Note: the PDK is modified. The flow below ran on IHP SG13G2 with a modified .lib file, in which the cells' delays, pin capacitances and power were randomly rescaled. The results are therefore not those of the original IHP SG13G2. The other PDK files (.lef, .gds, wire RC) are unchanged.

[src/rtl/dmac_bus_arbiter.sv]
// dmac_bus_arbiter
//   Two-master / two-slave shared bus in front of the DMA controller.
//   M0 (host) and M1 (DMAC master port) compete for the bus through a
//   non-preemptive arbiter that parks on M0. The granted master's address
//   is decoded on address[7:5] to S0 (DMAC registers) or S1 (data memory).
//   Slave read data comes back one cycle later through a registered
//   read-select and is broadcast to both masters on M_din.
//
// Ports
//   clk, reset_n                      clock, async active-low reset
//   M0_req/M0_wr/M0_address/M0_dout   master 0 request, direction, address, write data
//   M0_grant                          master 0 owns the bus
//   M1_req/M1_wr/M1_address/M1_dout   master 1 request, direction, address, write data
//   M1_grant                          master 1 owns the bus
//   M_din                             read data returned to both masters
//   S0_sel, S1_sel                    slave selects
//   S_wr, S_address, S_din            write strobe, address, write data to slaves
//   S0_dout, S1_dout                  slave read data (valid the cycle after select)
//
// state    | meaning
// ---------+----------------------------------------------
// GRANT_M0 | M0 owns the bus (also the idle/park state)
// GRANT_M1 | M1 owns the bus until it drops M1_req

module dmac_bus_arbiter #(
  parameter int          ADDR_W    = 8,
  parameter int          DATA_W    = 32,
  parameter logic [2:0]  S0_PREFIX = 3'b000,
  parameter logic [2:0]  S1_PREFIX = 3'b001
) (
  input  logic              clk,
  input  logic              reset_n,
  input  logic              M0_req,
  input  logic              M0_wr,
  input  logic [ADDR_W-1:0] M0_address,
  input  logic [DATA_W-1:0] M0_dout,
  output logic              M0_grant,
  input  logic              M1_req,
  input  logic              M1_wr,
  input  logic [ADDR_W-1:0] M1_address,
  input  logic [DATA_W-1:0] M1_dout,
  output logic              M1_grant,
  output logic [DATA_W-1:0] M_din,
  output logic              S0_sel,
  output logic              S1_sel,
  output logic              S_wr,
  output logic [ADDR_W-1:0] S_address,
  output logic [DATA_W-1:0] S_din,
  input  logic [DATA_W-1:0] S0_dout,
  input  logic [DATA_W-1:0] S1_dout
);

  typedef enum logic {GRANT_M0, GRANT_M1} state_t;
  typedef enum logic [1:0] {RSEL_NONE, RSEL_S0, RSEL_S1} rsel_t;

  state_t state_q, state_d;
  rsel_t  rsel_q, rsel_d;
  logic   req_g;
  logic   wr_g;
  logic [2:0] prefix;

  always_ff @(posedge clk or negedge reset_n) begin
    if (!reset_n) begin
      state_q <= GRANT_M0;
      rsel_q  <= RSEL_NONE;
    end else begin
      state_q <= state_d;
      rsel_q  <= rsel_d;
    end
  end

  // Non-preemptive: the owner keeps the bus while its req stays high.
  always_comb begin
    state_d = state_q;
    case (state_q)
      GRANT_M0: if (!M0_req && M1_req) state_d = GRANT_M1;
      GRANT_M1: if (!M1_req)           state_d = GRANT_M0;
      default:                         state_d = GRANT_M0;
    endcase
  end

  assign M0_grant = (state_q == GRANT_M0);
  assign M1_grant = (state_q == GRANT_M1);

  always_comb begin
    S_address = M0_address;
    S_din     = M0_dout;
    wr_g      = M0_wr;
    req_g     = M0_req;
    if (state_q == GRANT_M1) begin
      S_address = M1_address;
      S_din     = M1_dout;
      wr_g      = M1_wr;
      req_g     = M1_req;
    end
    // Disqualify the request while reset is asserted so no partial
    // select or write strobe leaks out during an async reset.
    req_g = req_g & reset_n;
  end

  assign prefix = S_address[ADDR_W-1 -: 3];
  assign S0_sel = req_g && (prefix == S0_PREFIX);
  assign S1_sel = req_g && (prefix == S1_PREFIX);
  assign S_wr   = req_g && wr_g;

  // Remember which slave a read targeted so its registered output can be
  // steered back next cycle; writes and unmapped reads return zero.
  always_comb begin
    rsel_d = RSEL_NONE;
    if (S0_sel && !S_wr)      rsel_d = RSEL_S0;
    else if (S1_sel && !S_wr) rsel_d = RSEL_S1;
  end

  always_comb begin
    M_din = '0;
    case (rsel_q)
      RSEL_S0: M_din = S0_dout;
      RSEL_S1: M_din = S1_dout;
      default: M_din = '0;
    endcase
  end

endmodule

[config.mk]
export PLATFORM = ihp-sg13g2
export DESIGN_NAME = dmac_bus_arbiter
export DESIGN_NICKNAME = d
export VERILOG_FILES = /design/src/rtl/dmac_bus_arbiter.sv
export SDC_FILE = /design/constraint.sdc
export NUM_CORES = 1
export LEC_CHECK = 0
export BUFFER_PORTS_ARGS = -buffer_cell sg13g2_buf_2
export CAP_MARGIN = 20
export CELL_PAD_IN_SITES_DETAIL_PLACEMENT = 1
export CELL_PAD_IN_SITES_GLOBAL_PLACEMENT = 2
export CORE_MARGIN = 35
export CORE_UTILIZATION = 11
export CTS_BUF_LIST = sg13g2_buf_4 sg13g2_buf_8
export DETAILED_ROUTE_END_ITERATION = 7
export LIB_FILES = /design/modified/sg13g2_stdcell_typ_1p20V_25C.lib
export PLACE_DENSITY_LB_ADDON = 0.1
export SYNTH_ARGS = -nofsm -noshare
export SYNTH_HDL_FRONTEND = slang
export SYNTH_SLANG_ARGS = --single-unit
[constraint.sdc]
create_clock -name clk -period 0.8 [get_ports clk]
set_clock_uncertainty 0.05 [all_clocks]
set_input_delay 0.12 -clock clk [delete_from_list [all_inputs] [get_ports clk]]
set_output_delay 0.12 -clock clk [all_outputs]
set_load 0.01 [all_outputs]
[ihp-sg13g2_excerpts/config.mk]
# Excerpt of ihp-sg13g2/config.mk
# A value set with ?= is a default, which the design's own settings replace.
export DONT_USE_CELLS += \
sg13g2_lgcp_1 \
sg13g2_sighold \
sg13g2_slgcp_1 \
sg13g2_dfrbp_2
export IO_PLACER_V ?= Metal2
export IO_PLACER_H ?= Metal3
export CORE_MARGIN ?= 17.5
export PLACE_DENSITY ?= 0.65
export MIN_ROUTING_LAYER    ?= Metal2
export MAX_ROUTING_LAYER    ?= Metal5
[ihp-sg13g2_excerpts/tech.lef]
# Excerpt of ihp-sg13g2/lef/sg13g2_tech.lef
LAYER Metal1
  TYPE ROUTING ;
  DIRECTION HORIZONTAL ;
  PITCH 0.42 ;
  WIDTH 0.16 ;
END Metal1
LAYER Metal2
  TYPE ROUTING ;
  DIRECTION VERTICAL ;
  PITCH 0.48 ;
  WIDTH 0.20 ;
END Metal2
LAYER Metal3
  TYPE ROUTING ;
  DIRECTION HORIZONTAL ;
  PITCH 0.42 ;
  WIDTH 0.20 ;
END Metal3
LAYER Metal4
  TYPE ROUTING ;
  DIRECTION VERTICAL ;
  PITCH 0.48 ;
  WIDTH 0.20 ;
END Metal4
LAYER Metal5
  TYPE ROUTING ;
  DIRECTION HORIZONTAL ;
  PITCH 0.42 ;
  WIDTH 0.20 ;
END Metal5
# Excerpt of ihp-sg13g2/lef/sg13g2_stdcell.lef
SITE CoreSite
  CLASS CORE ;
  SIZE 0.48 BY 3.78 ;
END CoreSite
[ihp-sg13g2_excerpts/setRC.tcl]
# Excerpt of ihp-sg13g2/setRC.tcl
# Resistance in kohm and capacitance in pF, per um of wire. Final timing uses extracted values instead.
set_layer_rc -layer Metal2 -resistance 2.53519E-03 -capacitance 1.69121E-04
set_layer_rc -layer Metal3 -resistance 1.54329E-03 -capacitance 1.82832E-04
set_layer_rc -layer Metal4 -resistance 6.31424E-04 -capacitance 1.66454E-04
set_layer_rc -layer Metal5 -resistance 6.84051E-04 -capacitance 8.57431E-05
set_wire_rc -signal -resistance 2.07259E-03 -capacitance 1.73072E-04
set_wire_rc -clock -resistance 2.48603E-03 -capacitance 1.44812E-04
[ihp-sg13g2_excerpts/modified/cells.lib]
/* modified .lib: these are not the original PDK's values */
/* An excerpt, not the whole library; the values are the modified ones that the flow read. Cells:
   for some kinds of gate, the type with the most instances after synthesis of the first run. It
   also covers part of the worst setup path after synthesis of the first run. Delay tables are given
   for some arcs of that path, cut to the rows and columns near its slews and loads. Further tables
   are examples, with their first few index points only. Everything else is left out. */
/* /design/modified/sg13g2_stdcell_typ_1p20V_25C.lib (modified) */
library (sg13g2_stdcell_typ_1p20V_25C) {
  delay_model : table_lookup;
  capacitive_load_unit (1,pf);
  leakage_power_unit : "1pW";
  time_unit : "1ns";
  voltage_unit : "1V";
  input_threshold_pct_fall : 50;
  input_threshold_pct_rise : 50;
  nom_voltage : 1.2;
  output_threshold_pct_fall : 50;
  output_threshold_pct_rise : 50;
  slew_lower_threshold_pct_fall : 20;
  slew_lower_threshold_pct_rise : 20;
  slew_upper_threshold_pct_fall : 80;
  slew_upper_threshold_pct_rise : 80;
  power_lut_template (POWER_7x7ds1) {
    variable_1 : input_transition_time;
    variable_2 : total_output_net_capacitance;
  }
  lu_table_template (TIMING_DELAY_7x7ds1) {
    variable_1 : input_net_transition;
    variable_2 : total_output_net_capacitance;
  }
  cell (sg13g2_a21oi_2) {
    area : 14.5152;
    pin (Y) {
      direction : "output";
      function : "!((A1*A2)+B1)";
      timing () {
        related_pin : "A2";
        timing_sense : negative_unate;
        timing_type : combinational;
        cell_rise (TIMING_DELAY_7x7ds1) {
          index_1 ("0.0186, 0.0966");
          index_2 ("0.001, 0.0468");
          values ( \
            "0.0402864, 0.146721", \
            "0.0620534, 0.172896" \
          );
        }
      }
    }
    pin (A1) {
      direction : "input";
      capacitance : 0.00523174;
    }
    pin (A2) {
      direction : "input";
      capacitance : 0.00547225;
    }
    pin (B1) {
      direction : "input";
      capacitance : 0.0050761;
    }
  }
  cell (sg13g2_a22oi_1) {
    area : 10.8486;
    cell_leakage_power : 108.315;
    pin (Y) {
      direction : "output";
      function : "!((A1*A2)+(B1*B2))";
      internal_power () {
        related_pin : "B2";
        rise_power (POWER_7x7ds1) {
          index_1 ("0.0186, 0.0966, 0.174");
          index_2 ("0.001, 0.0234, 0.039");
          values ( \
            "0.00369023, 0.00403869, 0.00402187", \
            "0.0033126, 0.00371623, 0.00380239", \
            "0.00338733, 0.00368855, 0.00367638" \
          );
        }
      }
    }
    pin (A1) {
      direction : "input";
      capacitance : 0.00279325;
    }
    pin (A2) {
      direction : "input";
      capacitance : 0.00278612;
    }
    pin (B1) {
      direction : "input";
      capacitance : 0.00273408;
    }
    pin (B2) {
      direction : "input";
      capacitance : 0.00271385;
    }
  }
  cell (sg13g2_and2_1) {
    area : 9.072;
    cell_leakage_power : 86.6943;
    pin (X) {
      direction : "output";
      function : "(A*B)";
      timing () {
        related_pin : "A";
        timing_sense : positive_unate;
        timing_type : combinational;
        cell_rise (TIMING_DELAY_7x7ds1) {
          index_1 ("0.0186, 0.0966");
          index_2 ("0.001, 0.0234, 0.039");
          values ( \
            "0.0603307, 0.122925, 0.162694", \
            "0.0896234, 0.153103, 0.192804" \
          );
        }
      }
    }
    pin (A) {
      direction : "input";
      capacitance : 0.00335618;
    }
    pin (B) {
      direction : "input";
      capacitance : 0.00334768;
    }
  }
  cell (sg13g2_buf_1) {
    area : 7.2576;
    cell_leakage_power : 123.555;
    pin (X) {
      direction : "output";
      function : "A";
    }
    pin (A) {
      direction : "input";
      capacitance : 0.00296504;
    }
  }
  cell (sg13g2_buf_8) {
    area : 23.5872;
    pin (X) {
      direction : "output";
      function : "A";
      timing () {
        related_pin : "A";
        timing_sense : positive_unate;
        timing_type : combinational;
        cell_rise (TIMING_DELAY_7x7ds1) {
          index_1 ("0.0186, 0.0966");
          index_2 ("0.001, 0.1872");
          values ( \
            "0.0368745, 0.0849493", \
            "0.0618278, 0.110679" \
          );
        }
      }
    }
    pin (A) {
      direction : "input";
      capacitance : 0.0112212;
    }
  }
  cell (sg13g2_dfrbpq_1) {
    area : 48.9888;
    cell_leakage_power : 617.724;
    pin (Q) {
      direction : "output";
      function : "IQ";
      timing () {
        related_pin : "CLK";
        timing_sense : non_unate;
        timing_type : rising_edge;
        cell_rise (TIMING_DELAY_7x7ds1) {
          index_1 ("0.0186, 0.0966, 0.174");
          index_2 ("0.001, 0.0234");
          values ( \
            "0.156312, 0.221556", \
            "0.193883, 0.259702", \
            "0.219552, 0.28525" \
          );
        }
      }
    }
    pin (CLK) {
      direction : "input";
      capacitance : 0.00285277;
    }
    pin (D) {
      direction : "input";
      capacitance : 0.00146221;
    }
    pin (RESET_B) {
      direction : "input";
      capacitance : 0.00523926;
    }
    ff (IQ,IQN) {
      clear : "RESET_B'";
      clocked_on : "CLK";
      next_state : "D";
    }
  }
  cell (sg13g2_inv_1) {
    area : 5.4432;
    cell_leakage_power : 56.0728;
    pin (Y) {
      direction : "output";
      function : "!(A)";
      timing () {
        related_pin : "A";
        timing_sense : negative_unate;
        timing_type : combinational;
        cell_fall (TIMING_DELAY_7x7ds1) {
          index_1 ("0.0186, 0.0966");
          index_2 ("0.001, 0.0234, 0.039");
          values ( \
            "0.0137198, 0.0497823, 0.0735595", \
            "0.0273821, 0.0813165, 0.107283" \
          );
        }
      }
      internal_power () {
        related_pin : "A";
        rise_power (POWER_7x7ds1) {
          index_1 ("0.0186, 0.0966, 0.174");
          index_2 ("0.001, 0.0234");
          values ( \
            "0.00119951, 0.0015425", \
            "0.00119916, 0.00135157", \
            "0.00134411, 0.00130757" \
          );
        }
      }
    }
    pin (A) {
      direction : "input";
      capacitance : 0.00318287;
    }
  }
  cell (sg13g2_inv_2) {
    area : 7.2576;
    pin (Y) {
      direction : "output";
      function : "!(A)";
      timing () {
        related_pin : "A";
        timing_sense : negative_unate;
        timing_type : combinational;
        cell_fall (TIMING_DELAY_7x7ds1) {
          index_1 ("0.0186, 0.0966");
          index_2 ("0.001, 0.0468, 0.078");
          values ( \
            "0.0119389, 0.0494502, 0.0732476", \
            "0.0236105, 0.0809018, 0.106978" \
          );
        }
      }
    }
    pin (A) {
      direction : "input";
      capacitance : 0.00629912;
    }
  }
  cell (sg13g2_mux2_1) {
    area : 18.144;
    cell_leakage_power : 167.511;
    pin (X) {
      direction : "output";
      function : "(!S*A0)+(S*A1)";
      timing () {
        related_pin : "A0";
        timing_sense : positive_unate;
        timing_type : combinational;
        cell_rise (TIMING_DELAY_7x7ds1) {
          index_1 ("0.0186, 0.0966");
          index_2 ("0.001, 0.0234");
          values ( \
            "0.0489904, 0.092782", \
            "0.0710123, 0.11501" \
          );
        }
      }
      internal_power () {
        related_pin : "S";
        rise_power (POWER_7x7ds1) {
          index_1 ("0.0186, 0.0966");
          index_2 ("0.001, 0.0234");
          values ( \
            "0.00880447, 0.00917365", \
            "0.00871587, 0.00906633" \
          );
        }
      }
    }
    pin (A0) {
      direction : "input";
      capacitance : 0.00328105;
    }
    pin (A1) {
      direction : "input";
      capacitance : 0.00340384;
    }
    pin (S) {
      direction : "input";
      capacitance : 0.00595937;
    }
  }
  cell (sg13g2_nand2_2) {
    area : 10.8864;
    cell_leakage_power : 117.234;
    pin (Y) {
      direction : "output";
      function : "!(A*B)";
      timing () {
        related_pin : "A";
        timing_sense : negative_unate;
        timing_type : combinational;
        cell_rise (TIMING_DELAY_7x7ds1) {
          index_1 ("0.0186, 0.0966");
          index_2 ("0.001, 0.0468");
          values ( \
            "0.0192181, 0.0814915", \
            "0.0366336, 0.121591" \
          );
        }
      }
    }
    pin (A) {
      direction : "input";
      capacitance : 0.00637445;
    }
    pin (B) {
      direction : "input";
      capacitance : 0.00651297;
    }
  }
  cell (sg13g2_nor3_1) {
    area : 9.072;
    cell_leakage_power : 55.1488;
    pin (Y) {
      direction : "output";
      function : "!(A+B+C)";
      timing () {
        related_pin : "A";
        timing_sense : negative_unate;
        timing_type : combinational;
        cell_rise (TIMING_DELAY_7x7ds1) {
          index_1 ("0.0186, 0.0966");
          index_2 ("0.001, 0.0234");
          values ( \
            "0.04606, 0.165361", \
            "0.061404, 0.18179" \
          );
        }
      }
    }
    pin (A) {
      direction : "input";
      capacitance : 0.00316153;
    }
    pin (B) {
      direction : "input";
      capacitance : 0.00317337;
    }
    pin (C) {
      direction : "input";
      capacitance : 0.0030437;
    }
  }
}
(results with the modified .lib)
# --- After elaboration in Yosys (flattened, before gate mapping) ---
# Index checks and enable logic that the tools add are counted.
word_totals:
  input_bits: 150
  output_inout_bits: 77
  regBits: 3
  wordCells: 26
op_classes:
  muxes: 10
  n_reduce_logical: 9
  eq_ne: 3
  n_bitwise: 2
op_table:
  columns: ["operator", "n"]
  rows:
  - ["$pmux W32 S2", 1]
  - ["$mux W32", 1]
  - ["$mux W8", 1]
  - ["$logic_and A1 B1 Y1", 6]
  - ["$mux W1", 4]
  - ["$mux W2", 2]
  - ["$eq A3 B1 Y1 const B", 1]
  - ["$logic_not A3 Y1", 1]
  - ["$eq A2 B1 Y1 const B", 1]
  - ["$eq A2 B2 Y1 const B", 1]
  - ["$logic_not A1 Y1", 2]
  - ["$pmux W1 S2", 1]
  - ["$and A1 B1 Y1", 1]
  - ["$not A1 Y1", 1]

# --- Longest topological paths before layout ---
# Gate-level depths: netlist of the first run.
logic_depth:
  word_depth: 7
  depth_mapped: 5
  mapped_depth_nobuf: 4

# --- Least setup slack after synthesis of the first run ---
# No wires, ideal clock.
synth_path:
  path_type: "flip-flop to output port"
  from: "register state_q, in the netlist M1_grant"
  to: "output port S0_sel"
  required_time_ns: 0.630
  stages_incl_launch_ff: 6
  arrival_time_ns: 0.539
  path_buffers: 1
  setup_slack_ns: 0.091
  path_cell_list: "dfrbpq_1 > buf_8 > inv_1 > a21oi_2 > inv_2 > nor3_1"
synth_via:
  elab_chain_len: 3
  word_cells_on_any_way: 5
  cone_classes: "mux: 2; bitwise: 1; reduce/logical: 2"
synth_lines:
  columns: ["item", "line", "source"]
  rows:
  - ["from (decl)", "56", "state_t state_q, state_d;"]
  - ["from (signal assigned)", "67", "state_q <= state_d;"]
  - ["$mux W8", "90", "if (state_q == GRANT_M1) begin"]
  - ["named net S_address[5]", "47", "output logic [ADDR_W-1:0] S_address,"]
  - ["$logic_not A3 Y1", "102", "assign S0_sel = req_g && (prefix == S0_PREFIX);"]
  - ["$logic_and A1 B1 Y1", "102", null]
  - ["to (decl)", "44", "output logic S0_sel,"]
# The timed path passes the listed nets, and every way through them passes these cells.

# --- Worst setup path after layout of the first run ---
layout_path:
  from: "register state_q, in the netlist M1_grant"
  to: "output port S_din[22]"
layout_via:
  elab_chain_len: 1
layout_lines:
  columns: ["item", "line", "source"]
  rows:
  - ["$mux W32", "90", null]
  - ["to (decl)", "48", "output logic [DATA_W-1:0] S_din,"]
# No other way between the ends.

# --- Use of the excerpt's cells after synthesis of the first run ---
synth_cells_by_type:
  columns: ["cell_type", "n", "total_area_um2"]
  rows:
  - ["mux2_1", 41, 743.9]
  - ["inv_1", 34, 185.1]
  - ["a22oi_1", 32, 347.2]
  - ["buf_1", 6, 43.5]
  - ["dfrbpq_1", 3, 147.0]
  - ["nor3_1", 3, 27.2]
  - ["buf_8", 2, 47.2]
  - ["a21oi_2", 1, 14.5]
  - ["nand2_2", 1, 10.9]
  - ["and2_1", 1, 9.1]
  - ["inv_2", 1, 7.3]
  - ["types not in the excerpt (6)", 11, 130.6]
  - ["all cells", 136, 1713.4]

# --- Slew, load and delay along the worst setup path after synthesis of the first run ---
# No wires, ideal clock.
synth_path_start:
  path_type: "flip-flop to output port"
  launch_clock_arrival_ns: 0.0000
synth_arcs:
  columns: ["cell_type", "arc", "edges", "in_slew_ns", "output_load_pF", "arc_delay_ns", "out_arrival_ns"]
  rows:
  - ["dfrbpq_1", "CLK->Q", "rise->rise", 0.0000, 0.0214, 0.2067, 0.2067]
  - ["buf_8", "A->X", "rise->rise", 0.0955, 0.0404, 0.0718, 0.2785]
  - ["inv_1", "A->Y", "rise->fall", 0.0241, 0.0181, 0.0432, 0.3217]
  - ["a21oi_2", "A2->Y", "fall->rise", 0.0420, 0.0155, 0.0810, 0.4026]
  - ["inv_2", "A->Y", "rise->fall", 0.0717, 0.0193, 0.0403, 0.4429]
  - ["nor3_1", "A->Y", "fall->rise", 0.0303, 0.0100, 0.0964, 0.5393]
synth_capture:
  arrival_time_ns: 0.5393
  required_time_ns: 0.6300
  setup_slack_ns: 0.0907

(results with the modified .lib)
==> results of run 1 <==
## cells in the final DEF (no fill, tap or decap), drive strengths merged
cell type / n
and2: 1
dfrbpq: 3
inv: 36
mux2: 41
a22oi: 32
a21oi: 3
nand2: 1
nor2b: 3
nor2: 1
buf: 266
nor3: 3
nor4: 2
## cell usage after synthesis, drive strengths merged
cell type and instances:
nand2 1, dfrbpq 3, inv 35, nor2 1
and2 1, nor4 2, mux2 41, a22oi 32
buf 11, nor3 3, a21oi 3, nor2b 3
## critical path, cell delays in order, from the launching register on
cell and delay, ns:
dfrbpq_2 0.21, buf_2 0.06, buf_8 0.06, buf_2 0.06, mux2_1 0.10, buf_2 0.06
## through the flow
stage / area [µm²] / power [mW] / util / worst slack (ns)
floorplan: 1710 / 0.473 / - / 0.0907
global placement: 3850 / 1.08 / 0.255 / 0.0263
detailed placement: 3850 / 1.08 / 0.255 / 0.00931
CTS: 4290 / 1.49 / 0.284 / -0.0290
global route: 4490 / 1.58 / 0.297 / -0.0452
finish: 4490 / 1.50 / 0.297 / -0.0167
## power by group
group          internal (mW)  total, mW  switching (mW)
combinational          0.716       1.05           0.335
clock                  0.205      0.265          0.0599
sequential             0.181      0.185         0.00366
## sequential cells by signal (all words and copies together) (netlist names)
name / flops
M1_grant: 1
rsel_q: 2
## cells by family after synthesis
| logic type | count (synthesis) | share of synthesized area |
|---|---|---|
| flops | 3 | 0.0858 |
| mux | 41 | 0.434 |
| buf+inv | 46 | 0.181 |
| compound gates | 35 | 0.222 |
| simple gates | 11 | 0.0773 |
## per-layer routing
metal,share of wire,global-route usage
Metal3,0.46,0.0922
Metal5,0,0
Metal2,0.53,0.130
Metal4,0.0030,0
## worst max path at each step
stage	to	slack [ns]	depth (start not counted)
2_1_floorplan	S0_sel	0.09	5
3_3_place_gp	S_din[16]	0.03	4
3_5_place_dp	S_din[12]	0.009	4
4_1_cts	S1_sel	-0.03	5
5_1_grt	S_din[26]	-0.05	5
6_report	S_din[22]	-0.02	5
## timing repair
item,in CTS,in global routing
setup endpoints to repair,70,77
gates cloned,0,0
pin swaps,4,35
setup buffers,11,2
gates resized for setup,38,20
endpoints found under the hold margin,0,0
## layout make-up
class	instances	area, µm²	area share
inverters	35	192	0.0428
multi-input cells	87	1280	0.286
repair buffers	263	2810	0.627
clock buffers	3	43.5	0.00970
flip-flops and latches	3	151	0.0335
clock inverters	1	5.44	0.00121
==> flow_metrics.py, run 1 <==
metrics = {
    "cells_and_area": {
        "nets": 543,
        "drive_gt1_frac": 0.691,
        "antenna_cells": 0,
        "fillers": 1191,
        "area_growth_pct": 162,
        "stdcell_count": 392,
    },
    "floorplanning": {
        "initial_core_util": 0.114,
        "taps": 0,
        "die_width_um": 195,
        "num_rows": 32,
        "dieArea_um2": 38000,
        "ios": 227,
        "core-area_um2": 15100,
        "die_h_um": 195,
    },
    "synth": {
        "syn_inst": 136,
        "synth_area_um2": 1710,
        "yosysWarnings": 1,
        "ys_seq_elements": 3,
        "avgSynthCellArea_um2": 12.6,
        "synth_cell_types": 17,
        "synth.top_cell.area_share": 0.434,
        "synth.area.top_cells": "mux2_1, a22oi_1, inv_1, dfrbpq_1, buf_8",
        "ys_seq_area_frac": 0.0858,
        "synth_nets": 286,
        "yosys.area.top_type": "mux2_1",
    },
    "grt": {
        "grtUsageTotal": 0.0546,
        "grt_max_degree": 9,
        "grt_pass1_vias": 2085,
        "grt_overflow_total": 0,
        "antenna_found_initial": 0,
        "grt_pass1_wl_mm": 21.2,
    },
    "flow_run": {
        "drv_cap": 0,
    },
    "sta": {
        "fin_ws_ns": -0.0167,
        "hold_viol": 0,
        "finalCritPeriodShare": 1.02,
        "slew_violations": 0,
        "finalSetupViolations": 36,
        "rsz0062_at_grt": "yes",
        "max_freq_mhz": 1220,
        "slew_headroom": 0.963,
        "drv_fanout": 0,
        "tightest_slew_ns": 0.0921,
        "whs_ns": 0.0812,
        "finalCriticalPeriod_ns": 0.817,
        "fin_setup_tns_ns": -0.237,
    },
    "routing": {
        "ant_nets": 0,
        "wirelength_metal2_mm": 8.77,
        "via_per_inst": 4.70,
        "drt_pre_antenna_iters": 6,
        "drc": 0,
        "post_drt_wl_per_cell_um": 42.0,
        "via_count": 1844,
        "routed_wl_mm": 16.5,
        "drt_iter0_markers": 50,
        "wl_metal4_um": 49,
        "wl_metal3_mm": 7.65,
    },
    "critical_path": {
        "worstReg2RegStart": "M1_grant",
        "reg2reg_depth": 6,
        "reg2reg_setup_slack_ns": 0.05,
        "critPathLaunchType": "flop",
        "path_max_fanout": 5,
        "crit_type": "flop to primary output",
        "crit_required_ns": 0.63,
        "cp.arrival_ns": 0.65,
        "end_kind": "primary output",
        "rr_endpoint": "rsel_q[0]",
        "critPathLaunch": "M1_grant",
    },
    "min_path": {
        "whs_endpoint": "M1_grant",
        "min_from": "M1_req",
        "hold_depth": 3,
        "min_path_type": "input pin to flop",
    },
    "placement": {
        "hpwlAfterDp_mm": 15.3,
        "dpl.cell_count": 375,
        "place_congestion": 0.621,
        "portBuffers": 226,
    },
    "clock_network": {
        "cts_buffers": 3,
        "clk_pin_slew_worst_paths_ns": 0.02,
        "clk_path_buf_depth": 2,
        "root_buffer": "buf_4",
        "holdBufCountCts": 0,
        "insertion_delay_ns": 0.10,
        "htreeDepth": 1,
        "clock-sinks": 3,
        "tritoncts": "done",
    },
    "status": {
        "violations": "setup timing",
        "status": "complete, but fails checks",
    },
    "power": {
        "pwr_density_cell_nw_per_um2": 334,
        "leakagePower_nw": 752,
        "vdd_drop_max_mv": 2.88,
    },
}
Power figures use the tool's default switching activity.
==> inputs of run 2 (changes only) <==
- CELL_PAD_IN_SITES_GLOBAL_PLACEMENT: 2 -> 1
- CORE_UTILIZATION: 11 -> 16
(results with the modified .lib)
==> flow_metrics.py, run 2 (synthesis results as in run 1) <==
metrics = {
    "critical_path": {
        "path_max_fanout": 5,
        "rr_endpoint": "rsel_q[0]",
        "crit_type": "flop to primary output",
        "critPathLaunchType": "flop",
        "reg2reg_depth": 6,
        "cp.arrival_ns": 0.65,
        "crit_required_ns": 0.63,
        "end_kind": "primary output",
        "worstReg2RegStart": "M1_grant",
        "reg2reg_setup_slack_ns": 0.02,
    },
    "power": {
        "power.switching_mw": 0.388,
        "finalPower_mw": 1.47,
        "pwr-share-clk": 0.177,
        "power.internal_mw": 1.08,
        "seqPwrFrac": 0.125,
        "combPwrFrac": 0.697,
        "pwr_density_cell_nw_per_um2": 344,
        "vdd_drop_max_mv": 2.70,
        "leakagePower_nw": 406,
        "p_sw_frac": 0.264,
    },
    "routing": {
        "post_drt_wl_per_cell_um": 41.4,
        "ant_nets": 0,
        "wirelength_metal2_mm": 7.83,
        "via_count": 1839,
        "wl_metal4_um": 16,
        "routed.top_layer": "Metal4",
        "drt_pre_antenna_iters": 4,
        "drt_iter0_markers": 102,
        "via_per_inst": 4.76,
        "routed_wl_mm": 16.0,
        "drc": 0,
        "wl_metal3_mm": 8.15,
    },
    "grt": {
        "grtUsageTotal": 0.0658,
        "antenna_found_initial": 0,
        "grt_overflow_total": 0,
        "grt_pass1_vias": 1941,
        "grt_pass1_wl_mm": 20.2,
        "grt_max_degree": 9,
    },
    "floorplanning": {
        "ios": 227,
        "taps": 0,
        "dieArea_um2": 30100,
        "die_h_um": 174,
        "initial_core_util": 0.169,
        "die_width_um": 174,
        "num_rows": 26,
        "core-area_um2": 10100,
    },
    "clock_network": {
        "clk_path_buf_depth": 2,
        "clock-sinks": 3,
        "cts_buffers": 3,
        "root_buffer": "buf_4",
        "tritoncts": "done",
        "clk_pin_slew_worst_paths_ns": 0.02,
        "insertion_delay_ns": 0.10,
        "htreeDepth": 1,
    },
    "cells_and_area": {
        "top_register": "rsel_q",
        "drive_gt1_frac": 0.689,
        "seq_area_um2": 149,
        "stdcell_count": 386,
        "antenna_cells": 0,
        "fillers": 809,
        "final_cell_mix": "buf_2, mux2_1, inv_1",
        "nets": 537,
        "largest_register_ffs": 2,
        "finish.utilization": 0.420,
        "multiInputGateArea_um2": 1290,
        "area_growth_pct": 148,
        "layout_commonest_cell": "buf_2",
        "final_area_um2": 4260,
    },
    "sta": {
        "slew_violations": 0,
        "tightest_slew_ns": 0.0888,
        "max_freq_mhz": 1220,
        "finalCritPeriodShare": 1.02,
        "finalSetupViolations": 3,
        "hold_viol": 0,
        "fin_setup_tns_ns": -0.0410,
        "fin_ws_ns": -0.0190,
        "rsz0062_at_grt": "yes",
        "finalCriticalPeriod_ns": 0.819,
        "drv_fanout": 0,
        "slew_headroom": 0.965,
        "whs_ns": 0.0811,
    },
    "placement": {
        "hpwlAfterDp_mm": 14.8,
        "dpl.cell_count": 368,
        "placed_area_um2": 3790,
        "portBuffers": 226,
        "place_ws_ns": -0.000970,
        "place_congestion": 0.646,
    },
    "status": {
        "violations": "setup timing",
        "status": "complete, but fails checks",
    },
    "min_path": {
        "min_path_type": "input pin to flop",
        "hold_depth": 3,
        "min_from": "M1_req",
        "whs_endpoint": "M1_grant",
    },
    "flow_run": {
        "drv_cap": 0,
    },
}
-- run 2: repair_timing --
action / CTS / global route
hold buffers: 0 / 0
setup buffers: 5 / 9
endpoints found under the setup margin: 74 / 66
resized for setup: 18 / 25
hold endpoints to repair: 0 / 0
pin swaps: 1 / 1
-- run 2: final cells by class --
type                    count  area share
flip-flops and latches      3      0.0349
repair buffers            257       0.606
multi-input cells          87       0.302
inverters                  35      0.0456
clock buffers               3      0.0102
clock inverters             1     0.00128
-- run 2: worst max-delay path by stage --
| stage | from | to | slack, ns | depth (start not counted) |
|---|---|---|---|---|
| floorplan | M1_grant | S0_sel | 0.09 | 5 |
| global route | M1_grant | S0_sel | -0.06 | 5 |
| finish | M1_grant | S0_sel | -0.02 | 5 |
| CTS | M1_grant | S_din[2] | -0.04 | 4 |
| detailed placement | M1_grant | S_din[26] | -0.001 | 4 |
| global placement | M1_grant | S_din[16] | 0.02 | 4 |
-- run 2: worst max-delay path: stages (launching register included) --
cell,delay [ns]
dfrbpq_2,0.20
buf_1,0.05
mux2_1,0.09
nand2_2,0.08
nor3_2,0.06
buf_2,0.07
-- run 2: metal layers --
layer,GRT usage,vias to the layer above
Metal1,-,985
Metal2,0.143,846
Metal3,0.122,8
Metal4,0,0
Metal5,0,-
-- run 2: power groups by stage --
stage	registers, mW	logic, mW	clock network, mW
after floorplan	0.183	0.289	0
after global placement	0.184	0.868	0
after detailed placement	0.185	0.878	0
after CTS	0.185	0.903	0.265
after global routing	0.184	1.07	0.276
final	0.184	1.02	0.260
==> inputs of run 3 (changes only) <==
- REMOVE_ABC_BUFFERS: unset -> 1
(results with the modified .lib)
==> flow_metrics.py, run 3 (synthesis results as in run 1) <==
metrics = {
    "sta": {
        "max_freq_mhz": 1220,
        "finalCritPeriodShare": 1.02,
        "whs_ns": 0.0832,
        "rsz0062_at_grt": "yes",
        "slew_headroom": 0.968,
        "fin_ws_ns": -0.0177,
        "finalSetupViolations": 37,
        "fin_setup_tns_ns": -0.325,
        "finalCriticalPeriod_ns": 0.818,
        "slew_violations": 0,
        "drv_fanout": 0,
        "tightest_slew_ns": 0.0794,
        "hold_viol": 0,
    },
    "cells_and_area": {
        "final_area_um2": 4340,
        "drive_gt1_frac": 0.684,
        "nets": 543,
        "antenna_cells": 0,
        "layout_commonest_cell": "buf_2",
        "area_growth_pct": 153,
        "top_register": "rsel_q",
        "largest_register_ffs": 2,
        "final_cell_mix": "buf_2, mux2_1, inv_1",
    },
    "critical_path": {
        "end_kind": "primary output",
        "cp.arrival_ns": 0.65,
        "slowest_delay_ns": 0.20,
        "crit_required_ns": 0.63,
        "crit_type": "flop to primary output",
        "crit_chain": "buf_4, buf_8, mux2_2, nor2b_1, buf_2",
        "path_max_fanout": 8,
        "slowest_stage": "dfrbpq_2",
        "critPathLaunchType": "flop",
    },
    "floorplanning": {
        "die_width_um": 174,
        "ios": 227,
        "core-area_um2": 10100,
        "dieArea_um2": 30100,
        "initial_core_util": 0.169,
        "die_h_um": 174,
        "taps": 0,
        "num_rows": 26,
    },
    "routing": {
        "via_count": 1890,
        "routed_wl_mm": 16.4,
        "via_per_inst": 4.82,
        "post_drt_wl_per_cell_um": 41.8,
        "drt_pre_antenna_iters": 4,
        "drc": 0,
        "ant_nets": 0,
        "drt_iter0_markers": 88,
    },
    "placement": {
        "place_congestion": 0.647,
        "place_ws_ns": 0.0433,
        "placed_area_um2": 3930,
        "hpwlAfterDp_mm": 15.3,
        "portBuffers": 226,
    },
    "clock_network": {
        "insertion_delay_ns": 0.10,
        "clk_path_buf_depth": 2,
        "clk_pin_slew_worst_paths_ns": 0.02,
        "cts_buffers": 3,
        "root_buffer": "buf_4",
        "htreeDepth": 1,
        "clock-sinks": 3,
        "tritoncts": "done",
    },
    "status": {
        "violations": "setup timing",
        "status": "complete, but fails checks",
    },
    "power": {
        "p_sw_frac": 0.267,
        "pwr-share-clk": 0.179,
        "seqPwrFrac": 0.126,
        "power.switching_mw": 0.390,
        "leakagePower_nw": 402,
        "finalPower_mw": 1.46,
        "power.internal_mw": 1.07,
        "combPwrFrac": 0.695,
        "pwr_density_cell_nw_per_um2": 336,
        "vdd_drop_max_mv": 3.88,
    },
    "grt": {
        "grt_pass1_vias": 2015,
        "grt_pass1_wl_mm": 20.9,
        "grt_overflow_total": 0,
        "antenna_found_initial": 0,
        "grt_max_degree": 9,
        "grtUsageTotal": 0.0683,
    },
    "flow_run": {
        "drv_cap": 0,
    },
    "min_path": {
        "min_path_type": "input pin to flop",
    },
}
## run 3: changes by cell type in the layout (fill, tap and decap cells not counted)
cell    change
buf_8       +5
buf_1       +3
buf_16      -1
buf_2       -1
inv_1       +1
inv_2       -1
## run 3: power groups by stage
stage	registers, mW	logic, mW	clock network, mW
global route	0.185	1.06	0.274
CTS	0.185	0.957	0.267
global placement	0.184	0.918	0
floorplan	0.213	0.246	0
detailed placement	0.184	0.930	0
finish	0.184	1.01	0.261
## run 3: cell type report
class | instances | area (µm²)
clock buffer | 3 | 43.5
clock inverter | 1 | 5.44
fill | 809 | 5800
inverter | 35 | 192
multi-input combinational | 87 | 1290
sequential | 3 | 149
timing repair buffer | 263 | 2670
## run 3: layer usage
metal / share of wire / global-route usage / routed length (µm) / up-vias
Metal1: - / - / - / 995
Metal2: 0.48 / 0.149 / 7870 / 879
Metal3: 0.51 / 0.126 / 8420 / 16
Metal4: 0.0057 / 0 / 94 / 0
Metal5: 0 / 0 / 0 / -
## run 3: per-stage QoR
step,utilization,instances
after global routing,0.428,392
after CTS,0.405,383
after global placement,0.388,371
after detailed placement,0.388,371
after floorplan,-,125
final,0.428,392
## run 3: path summary, 6_finish.rpt
| path | startpoint | end | slack (ns) | depth (start not counted) |
|---|---|---|---|---|
| setup / recovery | M1_grant | S_wr | -0.02 | 5 |
| hold / removal | M1_req | M1_grant | 0.08 | 3 |
| setup reg to reg | M1_grant | rsel_q[0] | 0.03 | 6 |
| hold reg to reg | M1_grant | M1_grant | 0.28 | 2 |
| max in group asynchronous | reset_n | rsel_q[0] | 0.54 | 1 |
| min in group asynchronous | reset_n | M1_grant | 0.14 | 1 |
## run 3: worst max-delay path, delay by kind of cell, from the launching register on
family | cells | cell delay, ns
buffers and inverters | 3 | 0.18
AND/OR/NAND/NOR | 1 | 0.04
multiplexers | 1 | 0.12
flip-flops | 1 | 0.20
## run 3: repair_timing
action / in CTS / in global routing
setup buffers: 8 / 10
gates resized for setup: 14 / 18
hold buffers: 0 / 0
setup endpoints to repair: 63 / 66
pin swaps: 6 / 22
